## src/rtl/adpcm_ima_decoder.sv

```systemverilog
// adpcm_ima_decoder
//   IMA ADPCM decoder. Takes packed 4-bit codes, two per byte with the low
//   nibble first, and rebuilds 16-bit signed PCM samples. Its predictor and
//   step-index arithmetic are kept bit-identical to the encoder's predictor,
//   so a loopback through this block reproduces the encoder's prediction.
//
// Optional build macro: ADPCM_DEC_HDR_EN
//   When defined, the in_hdr port exists. A header byte in IDLE starts a
//   4-byte header that loads pred[7:0], pred[15:8], the step index, and one
//   reserved byte. The header produces no output sample.
//
// Ports
//   clk            in   clock
//   rst            in   synchronous, active-high reset
//   in_byte        in   [7:0] packed codes, [3:0] decoded first
//   in_byte_vld    in   in_byte valid
//   in_byte_rdy    out  decoder accepts in_byte this cycle
//   out_sample     out  [PRED_W-1:0] reconstructed signed sample (registered)
//   out_sample_vld out  out_sample valid
//   out_sample_rdy in   consumer accepts out_sample
//   in_hdr         in   (ADPCM_DEC_HDR_EN only) in_byte is a header byte
module adpcm_ima_decoder #(
  parameter int STEP_MAX_IDX = 88,
  parameter int PRED_W       = 16
) (
  input  logic                     clk,
  input  logic                     rst,
  input  logic [7:0]               in_byte,
  input  logic                     in_byte_vld,
  output logic                     in_byte_rdy,
  output logic signed [PRED_W-1:0] out_sample,
  output logic                     out_sample_vld,
  input  logic                     out_sample_rdy
`ifdef ADPCM_DEC_HDR_EN
  ,
  input  logic                     in_hdr
`endif
);

  if (PRED_W != 16) begin : g_pred_w_check
    $error("adpcm_ima_decoder: PRED_W must be 16");
  end

  localparam logic [6:0] MAX_IDX7 = 7'(STEP_MAX_IDX);
  localparam logic [7:0] MAX_IDX8 = 8'(STEP_MAX_IDX);

  localparam logic [14:0] STEP_TABLE [89] = '{
    15'd7,     15'd8,     15'd9,     15'd10,    15'd11,    15'd12,    15'd13,
    15'd14,    15'd16,    15'd17,    15'd19,    15'd21,    15'd23,    15'd25,
    15'd28,    15'd31,    15'd34,    15'd37,    15'd41,    15'd45,    15'd50,
    15'd55,    15'd60,    15'd66,    15'd73,    15'd80,    15'd88,    15'd97,
    15'd107,   15'd118,   15'd130,   15'd143,   15'd157,   15'd173,   15'd190,
    15'd209,   15'd230,   15'd253,   15'd279,   15'd307,   15'd337,   15'd371,
    15'd408,   15'd449,   15'd494,   15'd544,   15'd598,   15'd658,   15'd724,
    15'd796,   15'd876,   15'd963,   15'd1060,  15'd1166,  15'd1282,  15'd1411,
    15'd1552,  15'd1707,  15'd1878,  15'd2066,  15'd2272,  15'd2499,  15'd2749,
    15'd3024,  15'd3327,  15'd3660,  15'd4026,  15'd4428,  15'd4871,  15'd5358,
    15'd5894,  15'd6484,  15'd7132,  15'd7845,  15'd8630,  15'd9493,  15'd10442,
    15'd11487, 15'd12635, 15'd13899, 15'd15289, 15'd16818, 15'd18500, 15'd20350,
    15'd22385, 15'd24623, 15'd27086, 15'd29794, 15'd32767
  };

  typedef enum logic [2:0] {
    S_IDLE = 3'd0,
    S_LO   = 3'd1,
    S_HI   = 3'd2,
    S_H0   = 3'd3,
    S_H1   = 3'd4,
    S_H2   = 3'd5
  } state_t;

  function automatic logic signed [15:0] sat16(input logic signed [17:0] p);
    if (p > 18'sd32767)       return 16'sh7fff;
    else if (p < -18'sd32768) return 16'sh8000;
    else                      return p[15:0];
  endfunction

  function automatic logic [6:0] next_index(input logic [6:0] idx, input logic [2:0] c);
    logic signed [8:0] d;
    logic signed [8:0] t;
    case (c)
      3'd4:    d = 9'sd2;
      3'd5:    d = 9'sd4;
      3'd6:    d = 9'sd6;
      3'd7:    d = 9'sd8;
      default: d = -9'sd1;
    endcase
    t = $signed({2'b00, idx}) + d;
    if (t < 9'sd0)                         return 7'd0;
    else if (t > $signed({2'b00, MAX_IDX7})) return MAX_IDX7;
    else                                   return t[6:0];
  endfunction

  state_t             r_state;
  logic [7:0]         r_byte;
  logic signed [15:0] r_pred;
  logic [6:0]         r_index;
  logic signed [15:0] r_out;
  logic               r_out_vld;

  logic               w_out_ld;
  logic               w_load;
  logic [3:0]         w_nib;
  logic [14:0]        w_step;
  logic [16:0]        w_diff;
  logic signed [17:0] w_p;
  logic signed [15:0] w_new_pred;
  logic [6:0]         w_new_index;

  // Decode stage: one nibble of the latched byte, combinational from r_pred/r_index
  always_comb begin
    w_out_ld = ~r_out_vld | out_sample_rdy;
    w_load   = w_out_ld & ((r_state == S_LO) | (r_state == S_HI));
    w_nib    = (r_state == S_HI) ? r_byte[7:4] : r_byte[3:0];
    w_step   = STEP_TABLE[r_index];
    w_diff   = 17'(w_step >> 3);
    if (w_nib[2]) w_diff = w_diff + 17'(w_step);
    if (w_nib[1]) w_diff = w_diff + 17'(w_step >> 1);
    if (w_nib[0]) w_diff = w_diff + 17'(w_step >> 2);
    if (w_nib[3]) w_p = $signed({{2{r_pred[15]}}, r_pred}) - $signed({1'b0, w_diff});
    else          w_p = $signed({{2{r_pred[15]}}, r_pred}) + $signed({1'b0, w_diff});
    w_new_pred  = sat16(w_p);
    w_new_index = next_index(r_index, w_nib[2:0]);

    case (r_state)
      S_IDLE:  in_byte_rdy = 1'b1;
      S_HI:    in_byte_rdy = w_out_ld;
      S_H0,
      S_H1,
      S_H2:    in_byte_rdy = 1'b1;
      default: in_byte_rdy = 1'b0;
    endcase
  end

  // Output register stage: FSM, predictor state and registered sample
  always_ff @(posedge clk) begin
    if (rst) begin
      r_state   <= S_IDLE;
      r_pred    <= '0;
      r_index   <= '0;
      r_out     <= '0;
      r_out_vld <= 1'b0;
    end else begin
      if (w_load)              r_out_vld <= 1'b1;
      else if (out_sample_rdy) r_out_vld <= 1'b0;

      if (w_load) begin
        r_out   <= w_new_pred;
        r_pred  <= w_new_pred;
        r_index <= w_new_index;
      end

      case (r_state)
        S_IDLE: begin
          if (in_byte_vld) begin
`ifdef ADPCM_DEC_HDR_EN
            if (in_hdr) begin
              r_pred[7:0] <= in_byte;
              r_state     <= S_H0;
            end else begin
              r_byte  <= in_byte;
              r_state <= S_LO;
            end
`else
            r_byte  <= in_byte;
            r_state <= S_LO;
`endif
          end
        end
        S_LO: begin
          if (w_out_ld) r_state <= S_HI;
        end
        S_HI: begin
          if (w_out_ld) begin
            if (in_byte_vld) begin
              r_byte  <= in_byte;
              r_state <= S_LO;
            end else begin
              r_state <= S_IDLE;
            end
          end
        end
`ifdef ADPCM_DEC_HDR_EN
        S_H0: begin
          if (in_byte_vld) begin
            r_pred[15:8] <= in_byte;
            r_state      <= S_H1;
          end
        end
        S_H1: begin
          if (in_byte_vld) begin
            r_index <= (in_byte > MAX_IDX8) ? MAX_IDX7 : in_byte[6:0];
            r_state <= S_H2;
          end
        end
        S_H2: begin
          if (in_byte_vld) r_state <= S_IDLE;
        end
`endif
        default: r_state <= S_IDLE;
      endcase
    end
  end

  assign out_sample     = r_out;
  assign out_sample_vld = r_out_vld;

endmodule
```

## config.mk

```make
export PLATFORM = ihp-sg13g2
export DESIGN_NAME = adpcm_ima_decoder
export DESIGN_NICKNAME = d
export VERILOG_FILES = /design/src/rtl/adpcm_ima_decoder.sv
export SDC_FILE = /design/constraint.sdc
export NUM_CORES = 1
export LEC_CHECK = 0
export ABC_AREA = 1
export BUFFER_PORTS_ARGS = -buffer_cell sg13g2_buf_2
export CAP_MARGIN = 20
export CORE_AREA = 20 20 228 231
export CTS_BUF_LIST = sg13g2_buf_4
export DETAILED_ROUTE_END_ITERATION = 7
export DIE_AREA = 0 0 248 251
export PLACE_DENSITY = 0.47
export REMOVE_ABC_BUFFERS = 1
export SYNTH_ARGS = -nofsm -noshare
export SYNTH_HDL_FRONTEND = slang
export SYNTH_SLANG_ARGS = --single-unit
export TNS_END_PERCENT = 100
```

## constraint.sdc

```tcl
create_clock -name clk -period 4.5 [get_ports clk]
set_clock_uncertainty 0.15 [all_clocks]
set_input_delay 0.9 -clock clk [delete_from_list [all_inputs] [get_ports clk]]
set_output_delay 0.9 -clock clk [all_outputs]
set_load 0.05 [all_outputs]
```

Yosys cells after proc, flatten, opt, wreduce, memory -nomap -nowiden --
Memories as Yosys holds them, arrays and structs flattened. Cells that the tools add are included.
Cells by class: equal/unequal tests 12, muxes and demuxes 23, div/mod/pow operators 0, bitwise gates (word level) 6, $mul 0, magnitude comparators 5, $add $sub $neg 6, reduce and logical (&&, ||, !) cells 6, shifts and indexed selects 0
Operators by type and width (count):
- two-way mux 17 bit | 3
- one-hot mux 9 bit (4 select lines) | 1
- two-way mux 16 bit | 2
- two-way mux 15 bit | 2
- adder 16 x 18 -> 18 bit | 1
- equality test 3 bit (second input constant) | 6
- > comparator 18 x 16 -> 1 bit (second input constant) | 1
- < comparator 18 x 16 -> 1 bit (second input constant) | 1
- two-way mux 18 bit | 1
- subtractor 16 x 18 -> 18 bit | 1
- adder 17 x 13 -> 17 bit | 1
- adder 17 x 14 -> 17 bit | 1
- adder 12 x 15 -> 16 bit | 1
- two-way mux 8 bit | 2
- one-hot mux 8 bit (2 select lines) | 1
- two-way mux 7 bit | 2
- adder 8 x 9 -> 9 bit | 1
- > comparator 9 x 8 -> 1 bit (second input constant) | 1
- < comparator 9 x 1 -> 1 bit (second input constant) | 1
- two-way mux 3 bit | 3
- one-hot mux 3 bit (3 select lines) | 1
- >= comparator 8 bit (second input constant) | 1
- inverter 7 -> 8 bit | 1
- equality test 3 x 2 -> 1 bit (second input constant) | 2
- other kinds (12) | 20
Word-level totals: memories 1, bits in writable memories 0, register bits after elaboration 35, logic and storage cells 64, input port bits 12, bits in latches 0, ROM bits 1920
Memory list:
- (no name shown) | words 128, bits a word 15, read ports 1, clocked after Yosys merged registers in 0, wr ports 0, RTL line 115 | w_step = STEP_TABLE[r_index];

Depth between registers and ports, before layout --
Gate-level depths: netlist of the first run.
depth after elaboration 15, gate-level depth with buffers 64, depth with buffers taken out 61

Least setup slack after synthesis of the first run --
Ideal clock, no wire load.
path type register to register, start point register r_index[1], end point register r_out[7] (netlist: out_sample[7]), required time 4.232 ns, library setup time 0.118 ns, stages on the path, launching flop included 59, period minus slack after synthesis 4.150 ns, arrival time 3.882 ns, path slack 0.350 ns, cells stage by stage dfrbpq_1 > buf_16 > nand2_2 > buf_4 > nand2_1 > a21oi_1 > nand2_1 > nand3_1 > nor2_2 > xnor2_1 > nand2_2 > nand2_2 > nand2_2 > nand2_2 > nand2_2 > nand2_2 > nand2_2 > nand2_2 > (+23 left out) > nand3_1 > nand2_2 > nor2_2 > nor2_2 > nor2b_2 > nand2_2 > nand2_2 > nand2_2 > nand2_2 > nand3_1 > nand2_2 > nand2_2 > nand2_1 > nand2_2 > buf_8 > nand2_1 > nor2b_2 > nor2b_1
Between the ends: cells in the longest elaborated chain, start to end 15, elaborated cells on any way between the ends 17, classes of those cells 5 x add/sub; 2 x order compare; 8 x mux; 1 x bitwise; 1 x memory
Ends and longest elaborated chain:
- start, declared | RTL line 97 | logic [6:0] r_index;
- start signal, assigned | RTL line 150 | r_index <= w_new_index;
- inverter 7 -> 8 bit (implied by the code) * | RTL line 115
- memory read (128 x 15 bit) *
- two-way mux 15 bit (implied by the code) * (2 in series) | RTL line 115
- adder 12 x 15 -> 16 bit | RTL line 117 | if (w_nib[2]) w_diff = w_diff + 17'(w_step);
- two-way mux 17 bit | RTL line 117
- adder 17 x 14 -> 17 bit | RTL line 118 | if (w_nib[1]) w_diff = w_diff + 17'(w_step >> 1);
- two-way mux 17 bit | RTL line 118
- adder 17 x 13 -> 17 bit | RTL line 119 | if (w_nib[0]) w_diff = w_diff + 17'(w_step >> 2);
- two-way mux 17 bit * | RTL line 119
- adder 16 x 18 -> 18 bit / subtractor 16 x 18 -> 18 bit (equally long branches) | RTL line 121, 120
- two-way mux 18 bit * | RTL line 120 | if (w_nib[3]) w_p = $signed({{2{r_pred[15]}}, r_pred}) - $signed({1'b0, w_diff});
- < comparator 18 x 16 -> 1 bit | RTL line 74 | else if (p < -18'sd32768) return 16'sh8000;
- two-way mux 16 bit | RTL line 74
- two-way mux 16 bit * | RTL line 73 | if (p > 18'sd32767) return 16'sh7fff;
- end signal, assigned | RTL line 148 | r_out <= w_new_pred;
- end, declared | RTL line 98 | logic signed [15:0] r_out;
Mark *: on every way between the ends. The rest lies on a longest branch, timed or not. The select of a mux whose other input is x is not followed. A chain may end at the register's enable or synchronous reset.

Worst setup path in the final report of the first run --
start point register r_index[0], end point register r_out[2] (netlist: out_sample[2])
Same word-level chain as after synthesis.

==> flow_summary.yaml, run 1 <==
routing:
  wl_mm: 35.2
  wl_metal2_mm: 18.1
  wl_metal3_mm: 15.8
  drc_errors: 0
  wire_per_inst_um: 19.0
  drt-initial-drc-count: 541
  routed_via_density: 5.25
  vias: 9731
  wl_metal4_mm: 1.18
  ant_nets: 0
  first_pass_iters: 5
floorplanning:
  die_h_um: 251
  core-area_um2: 43200
  die-area_um2: 62200
  die_width_um: 248
  io_pins: 30
  start_util_pct: 29.7
  n_tap_cell: 0
  num_rows: 55
placement:
  port_buffers: 29
  place_congestion: 0.520
  hpwlAfterDp_mm: 27.8
critical_path:
  slowest_delay_ps: 200
  endpoint_kind: "flip-flop"
  crit_arrival_ps: 4710
  crit_slowest_cell: "dfrbpq_2"
  critPathRequiredTime_ps: 4460
  critPathLaunchType: "flip-flop"
  cpMostUsedCell: "buf_1"
  crit_type: "reg -> reg"
  cp_max_fo: 8
clock_network:
  cts.sinks: 34
  clockBufferDepth: 2
  cts-root-buf: "buf_4"
  cts_tree: "done"
  clock_latency_ps: 230
  cts-htree-levels: 3
  cts_buffers: 9
  clk_pin_slew_ps: 40
global_routing:
  grtUsagemetal4_pct: 0.0427
  grt_max_degree: 9
  grt_use_metal3_pct: 11.9
  gr-total-overflow: 0
  grt_use_metal2_pct: 17.8
  grt_pass1_vias: 9303
  grt_first_pass_wirelength_mm: 54.6
  top_usage_layer: "Metal2"
  track_usage_pct: 7.27
  antenna_found_initial: 0
status:
  violations: "setup timing"
  status: "complete, but fails checks"
logic_synthesis:
  synth_largest_area_cell: "nand2_1"
  ys_warn_count: 1
  syn_avg_cell_area_um2: 9.95
  yosysTopAreaCellShare_pct: 22.1
  synth_area_um2: 12800
  syn_inst: 1290
  synth_area_leaders: "nand2_1, dfrbpq_1, nand3_1, nand2_2, a21oi_1"
  ys_seq_area_share_pct: 13.0
  ys_ff_latch: 34
  synth_cell_type_count: 34
timing:
  slew_headroom_pct: 87.0
  finalMaxSlewViolations: 0
  hold_violations: 0
  grt_setup_unrepaired: "yes"
  setup_ws_ps: -248
  max_freq_ghz: 0.211
  finalSetupViolCount: 15
  period_share_pct: 106
  fin_setup_tns_ps: -2800
  drv_fanout: 0
  worst_pin_slew_ps: 325
  fin_crit_ps: 4750
layout:
  fillers: 3004
  syn_to_final_growth_pct: 37.2
  fin_nets: 1862
  drive_gt1_share_pct: 20.8
  diodes: 0
  final_cell_mix: "buf_1, nand2_1, nand3_1, nand2_2, inv_1"
  final_common_cell: "buf_1"
pwr:
  cellPowerDensity_nw_per_um2: 234
  totalPowerFinal_uw: 4110
  netSwitchingPower_uw: 1950
  combPwrFrac_pct: 83.8
  p_int_uw: 2170
  p_seq_share_pct: 12.3
  leakage_uw: 1.65
  p_sw_share_pct: 47.3
  vdd_drop_max_v: 0.0134
  clkPwrFrac_pct: 3.8
worst_hold_path:
  hold_path.class: "reg -> reg"
flow_run:
  drv_cap: 0
-- state kept, by name (all words and copies together) (netlist names) --
register / flops
r_byte: 8
r_index: 7
r_state: 2
out_sample_vld: 1
out_sample: 16
-- worst paths after layout --
| path | start | to | slack, ps | depth (start not counted) |
|---|---|---|---|---|
| min | r_byte[0] | r_byte[0] | 170 | 1 |
| min reg2reg | r_byte[0] | r_byte[0] | 170 | 1 |
| max | r_index[0] | out_sample[2] | -250 | 55 |
| max reg2reg | r_index[0] | out_sample[2] | -250 | 55 |
-- logic make-up (layout without fill, tap and decap cells) --
group                     count (synthesis)  count (layout)  share of synthesized area [%]
and+or+nand+nor                         870             870                           57.1
buffers and inverters                   178             709                           11.5
AOI/OAI and AO/OA                       149             149                           11.5
xor gates and xnor gates                 50              50                           5.65
DFF                                      34              34                           13.0
muxes                                     8               8                           1.13
other                                     1              34                         0.0565
-- power by group through the flow --
stage	clock [uW]	combinational, uW	sequential, uW
final	157	3450	508
after global routing	174	3810	512
after CTS	162	2980	508
after detailed placement	0	2780	511
after global placement	0	2770	511
after floorplan	0	1820	565
-- per-layer routing --
| metal | part of all wire [%] | vias up |
|---|---|---|
| Metal3 | 45 | 213 |
| Metal5 | 0.017 | - |
| Metal2 | 52 | 4280 |
| Metal4 | 3.4 | 3 |
| Metal1 | - | 5235 |
-- through the flow --
stage	hold slack (ps)	instances	util, %	cell area [um^2]	worst slack, ps
2_1_floorplan	147	1267	-	12300	-119
3_3_place_gp	159	1670	36.1	15600	-155
3_5_place_dp	162	1670	36.1	15600	-180
4_1_cts	174	1780	38.8	16800	-24.9
5_1_grt	181	1854	40.7	17600	-642
6_report	168	1854	40.7	17600	-248
-- worst max-delay path: cells and delay by family (launching register included) --
family                 cells  cell delay [ps]
XOR/XNOR                   2              240
AO/OA/AOI/OAI              1              120
buffers and inverters     33             2460
AND/OR/NAND/NOR           19             1420
flip-flops                 1              200
-- cell type report --
| cell class | instances | area [um^2] | share of cell area (%) |
|---|---|---|---|
| Timing Repair Buffer | 572 | 4690 | 26.7 |
| Clock inverter | 6 | 32.7 | 0.185 |
| Clock buffer | 9 | 131 | 0.742 |
| Inverter | 122 | 748 | 4.25 |
| Multi-Input combinational cell | 1077 | 10100 | 57.3 |
| Sequential cell | 34 | 1670 | 9.50 |
| Tie cell | 34 | 247 | 1.40 |
-- what timing repair did --
item	4_1_cts	5_1_grt
gates resized for setup	75	70
setup buffers	97	80
hold endpoints to repair	0	0
pin swaps	61	95
hold buffers	0	0
endpoints found under the setup margin	15	16
-- cell usage after synthesis --
master / instances
nand2_2: 91
nor2_2: 17
nor2b_1: 39
inv_8: 2
nand2_1: 390
nand4_1: 12
dfrbpq_1: 34
nor3_1: 8
nand2b_2: 3
buf_1: 17
a21oi_2: 14
nor3_2: 1
a22oi_1: 11
nand3_1: 179
xor2_1: 12
nor2b_2: 15
xnor2_1: 38
and2_1: 3
a221oi_1: 1
inv_2: 13
tiehi: 1
buf_2: 17
inv_4: 4
buf_4: 13
nand2b_1: 22
a21oi_1: 76
mux2_1: 8
a21o_1: 7
inv_1: 103
buf_8: 6
o21ai_1: 40
buf_16: 3
nor2_1: 87
nand3b_1: 3
(Power assumes the default switching activity.)
==> run 2: changes to the inputs <==
Clock period 4.5 ns to 4.9 ns, I/O delays scaled along.
==> flow_summary.yaml, run 2 (synthesis gave the netlist of run 1 again) <==
pwr:
  combPwrFrac_pct: 81.9
  p_sw_share_pct: 49.0
  p_int_uw: 1730
  clkPwrFrac_pct: 4.3
  vdd_drop_max_v: 0.0167
  p_seq_share_pct: 13.8
  leakage_uw: 1.80
  cellPowerDensity_nw_per_um2: 226
  netSwitchingPower_uw: 1660
floorplanning:
  core-area_um2: 43200
  die_width_um: 248
  die_h_um: 251
  io_pins: 30
  die-area_um2: 62200
  n_tap_cell: 0
  start_util_pct: 29.7
  num_rows: 55
timing:
  grt_setup_unrepaired: "yes"
  setup_ws_ps: -5.55
  fin_setup_tns_ps: -5.55
  fin_crit_ps: 4910
  period_share_pct: 100
  drv_fanout: 0
  slew_headroom_pct: 79.3
  worst_pin_slew_ps: 519
  max_freq_ghz: 0.204
  finalMaxSlewViolations: 0
  finalSetupViolCount: 1
  holdWs_ps: 166
  hold_violations: 0
global_routing:
  grt_first_pass_wirelength_mm: 48.3
  track_usage_pct: 6.41
  antenna_found_initial: 0
  grt_pass1_vias: 8281
  gr-total-overflow: 0
  grt_max_degree: 9
routing:
  vias: 8707
  wl_metal3_mm: 14.5
  wl_mm: 31.7
  first_pass_iters: 4
  wl_metal4_mm: 1.20
  drc_errors: 0
  drt-initial-drc-count: 463
  wire_per_inst_um: 20.6
  ant_nets: 0
  topRoutingLayerUsed: "Metal5"
  wl_metal2_mm: 16.0
  routed_via_density: 5.65
clock_network:
  cts.sinks: 34
  cts-root-buf: "buf_4"
  cts-htree-levels: 3
  clockBufferDepth: 2
  cts_buffers: 9
  cts_tree: "done"
  clock_latency_ps: 230
  clk_pin_slew_ps: 50
status:
  status: "complete, but fails checks"
  violations: "setup timing"
critical_path:
  critPathRequiredTime_ps: 4860
  crit_arrival_ps: 4870
  crit_slowest_cell: "dfrbpq_2"
  reg2reg_depth: 59
  crit_path_end: "out_sample[3]"
  slowest_delay_ps: 220
  endpoint_kind: "flip-flop"
  cpMostUsedCell: "buf_1"
  crit_type: "reg -> reg"
  crit_start: "r_index[1]"
  r2r-start: "r_index[1]"
  cp_max_fo: 7
  r2r_slack_ps: -6
  critPathLaunchType: "flip-flop"
  r2r_end: "out_sample[3]"
layout:
  fillers: 3052
  final_common_cell: "nand2_1"
  largest_register_ffs: 16
  final_cell_mix: "nand2_1, buf_1, nand3_1, nand2_2, inv_1"
  drive_gt1_share_pct: 20.7
  diodes: 0
  fin_nets: 1548
  syn_to_final_growth_pct: 16.8
worst_hold_path:
  hold_path.class: "reg -> reg"
  whs_path_depth: 1
placement:
  place_congestion: 0.496
  port_buffers: 29
  hpwlAfterDp_mm: 25.3
flow_run:
  drv_cap: 0
==> run 2: area by class of cell <==
class / count / area (um^2) / share of cell area [%]
repair buffers: 258 / 2210 / 14.8
clock buffers: 9 / 131 / 0.871
multi-input cells: 1077 / 9960 / 66.4
tie cells: 34 / 247 / 1.65
clock inverters: 6 / 32.7 / 0.218
inverters: 122 / 742 / 4.95
flip-flops and latches: 34 / 1670 / 11.2
==> run 2: per-layer routing <==
metal | track usage (%) | vias up
Metal1 | - | 4606
Metal2 | 15.5 | 3889
Metal3 | 10.7 | 208
Metal4 | 0 | 4
Metal5 | 0 | -
==> run 2: how the worst min path moves through the flow <==
stage                          from  slack, ps         to
after floorplan           r_byte[0]        150  r_byte[0]
after global placement    r_byte[0]        160  r_byte[0]
after detailed placement  r_byte[1]        160  r_byte[1]
after CTS                 r_byte[1]        170  r_byte[1]
after global routing      r_byte[0]        180  r_byte[0]
final                     r_byte[1]        170  r_byte[1]
==> run 2: timing repair <==
item / 4_1_cts / 5_1_grt
setup buffers: 2 / 121
pin swaps: 1 / 85
resized for setup: 2 / 110
hold buffers: 0 / 0
endpoints found under the setup margin: 15 / 16
==> run 2: power by group through the flow <==
| stage | Clock [uW] | Combinational [uW] | Sequential [uW] |
|---|---|---|---|
| 2_1_floorplan | 0 | 1670 | 519 |
| 3_3_place_gp | 0 | 2200 | 473 |
| 3_5_place_dp | 0 | 2180 | 474 |
| 4_1_cts | 150 | 2200 | 470 |
| 5_1_grt | 163 | 3050 | 473 |
| 6_report | 147 | 2770 | 467 |
==> run 2: worst max-delay path, delay by kind of cell (launching register included) <==
family          cells  cell delay (ps)
flops               1              220
simple gates       23             1620
buf+inv            32             2290
xor+xnor            2              230
compound gates      2              240
==> run 2: through the flow <==
| step | worst slack (ps) | power (uW) | utilization (%) | std cells | instance area [um^2] |
|---|---|---|---|---|---|
| global placement | -159 | 2670 | 31.1 | 1403 | 13400 |
| floorplan | 281 | 2190 | - | 1267 | 12300 |
| global route | -397 | 3680 | 34.7 | 1540 | 15000 |
| detailed placement | -160 | 2660 | 31.1 | 1403 | 13400 |
| CTS | 10.5 | 2820 | 31.6 | 1420 | 13600 |
| finish | -5.55 | 3380 | 34.7 | 1540 | 15000 |
==> run 3: changes to the inputs <==
Settings changed: CORE_AREA 20 20 228 231 to 24 24 232 235, DIE_AREA 0 0 248 251 to 0 0 256 259, SLEW_MARGIN from default to 0.
==> flow_summary.yaml, run 3 (synthesis gave the netlist of run 1 again) <==
layout:
  diodes: 0
  drive_gt1_share_pct: 20.0
  final_common_cell: "nand2_1"
  final_cell_mix: "nand2_1, buf_1, nand3_1, nand2_2, inv_1"
  largest_register_ffs: 16
  design_area_um2: 15100
  syn_to_final_growth_pct: 17.5
  fin_nets: 1565
clock_network:
  cts_buffers: 9
  cts.sinks: 34
  cts_tree: "done"
  clk_pin_slew_ps: 40
  clockBufferDepth: 2
  cts-root-buf: "buf_4"
  ctsHoldBuffers: 0
  cts-htree-levels: 3
  clock_latency_ps: 230
placement:
  port_buffers: 29
  placed_cell_area_um2: 13500
  hpwlAfterDp_mm: 26.1
  place_congestion: 0.495
global_routing:
  track_usage_pct: 6.07
  grt_first_pass_wirelength_mm: 48.7
  grt_use_metal2_pct: 14.5
  grt_max_degree: 9
  gr-total-overflow: 0
  grtUsagemetal4_pct: 0.213
  top_usage_layer: "Metal2"
  antenna_found_initial: 0
  grt_pass1_vias: 8175
  grt_use_metal3_pct: 10.0
floorplanning:
  io_pins: 30
  die-area_um2: 66300
  core-area_um2: 43200
  die_h_um: 259
  n_tap_cell: 0
  num_rows: 55
  start_util_pct: 29.7
  die_width_um: 256
worst_hold_path:
  hold_path.class: "reg -> reg"
critical_path:
  crit_type: "reg -> reg"
  cpMostUsedCell: "buf_1"
  crit_slowest_cell: "dfrbpq_2"
  critPathLaunchType: "flip-flop"
  slowest_delay_ps: 250
  critPathRequiredTime_ps: 4860
  path_delay_family: "buffers and inverters"
  crit_arrival_ps: 4950
  cp_max_fo: 6
  critical_path_buf_inv_count: 29
  endpoint_kind: "flip-flop"
timing:
  hold_violations: 0
  fin_crit_ps: 4990
  finalSetupViolCount: 1
  fin_setup_tns_ps: -86.1
  setup_ws_ps: -86.1
  worst_pin_slew_ps: 540
  slew_headroom_pct: 78.5
  finalMaxSlewViolations: 0
  drv_fanout: 0
  max_freq_ghz: 0.201
  holdWs_ps: 166
  period_share_pct: 102
  grt_setup_unrepaired: "yes"
routing:
  routed_via_density: 5.62
  first_pass_iters: 4
  ant_nets: 0
  drc_errors: 0
  wl_metal2_mm: 16.3
  wl_metal3_mm: 14.4
  drt-initial-drc-count: 461
  wl_mm: 32.4
  wire_per_inst_um: 20.8
  vias: 8747
  wl_metal4_mm: 1.70
flow_run:
  drv_cap: 0
pwr:
  leakage_uw: 1.80
  totalPowerFinal_uw: 3500
  cellPowerDensity_nw_per_um2: 232
  vdd_drop_max_v: 0.00755
status:
  violations: "setup timing"
  status: "complete, but fails checks"
run 3: routing by layer:
metal	vias up	part of all wire, %
Metal1	4634	-
Metal2	3859	50
Metal3	252	44
Metal4	2	5.3
Metal5	-	0.093
run 3: power by group:
part | switching [uW] | internal, uW
sequential | 31.4 | 438
combinational | 1610 | 1280
clock | 72.8 | 70.9
run 3: layout make-up:
cell class,instances,area (um^2)
Fill cell,3064,28100
Multi-Input combinational cell,1077,9930
Timing Repair Buffer,275,2330
Sequential cell,34,1670
Inverter,122,738
Tie cell,34,247
Clock buffer,9,131
Clock inverter,6,32.7
run 3: what timing repair did:
item | CTS | global route
cloned | 0 | 0
pin swaps | 0 | 67
endpoints found under the setup margin | 15 | 16
resized for setup | 5 | 87
setup buffers | 2 | 128
run 3: stage by stage:
step	cells	setup slack, ps	util, %
global route	1557	-470	34.9
CTS	1430	23.8	31.8
global placement	1413	-95.8	31.3
finish	1557	-86.1	34.9
detailed placement	1413	-202	31.3
floorplan	1267	281	-
run 3: worst register-to-register path: cells and delay by family (launching register included):
kind	cells	stage delay, ps
AO/OA/AOI/OAI	2	260
XOR/XNOR	2	230
buffers and inverters	29	2250
flip-flops	1	250
AND/OR/NAND/NOR	22	1720
run 3: path summary, 6_finish.rpt:
check | endpoint | slack (ps) | depth (start not counted) | start
worst max-delay path | out_sample[3] | -90 | 55 | r_index[1]
worst min-delay path | r_byte[0] | 170 | 1 | r_byte[0]
worst max register to register | out_sample[3] | -90 | 55 | r_index[1]
worst min register to register | r_byte[0] | 170 | 1 | r_byte[0]
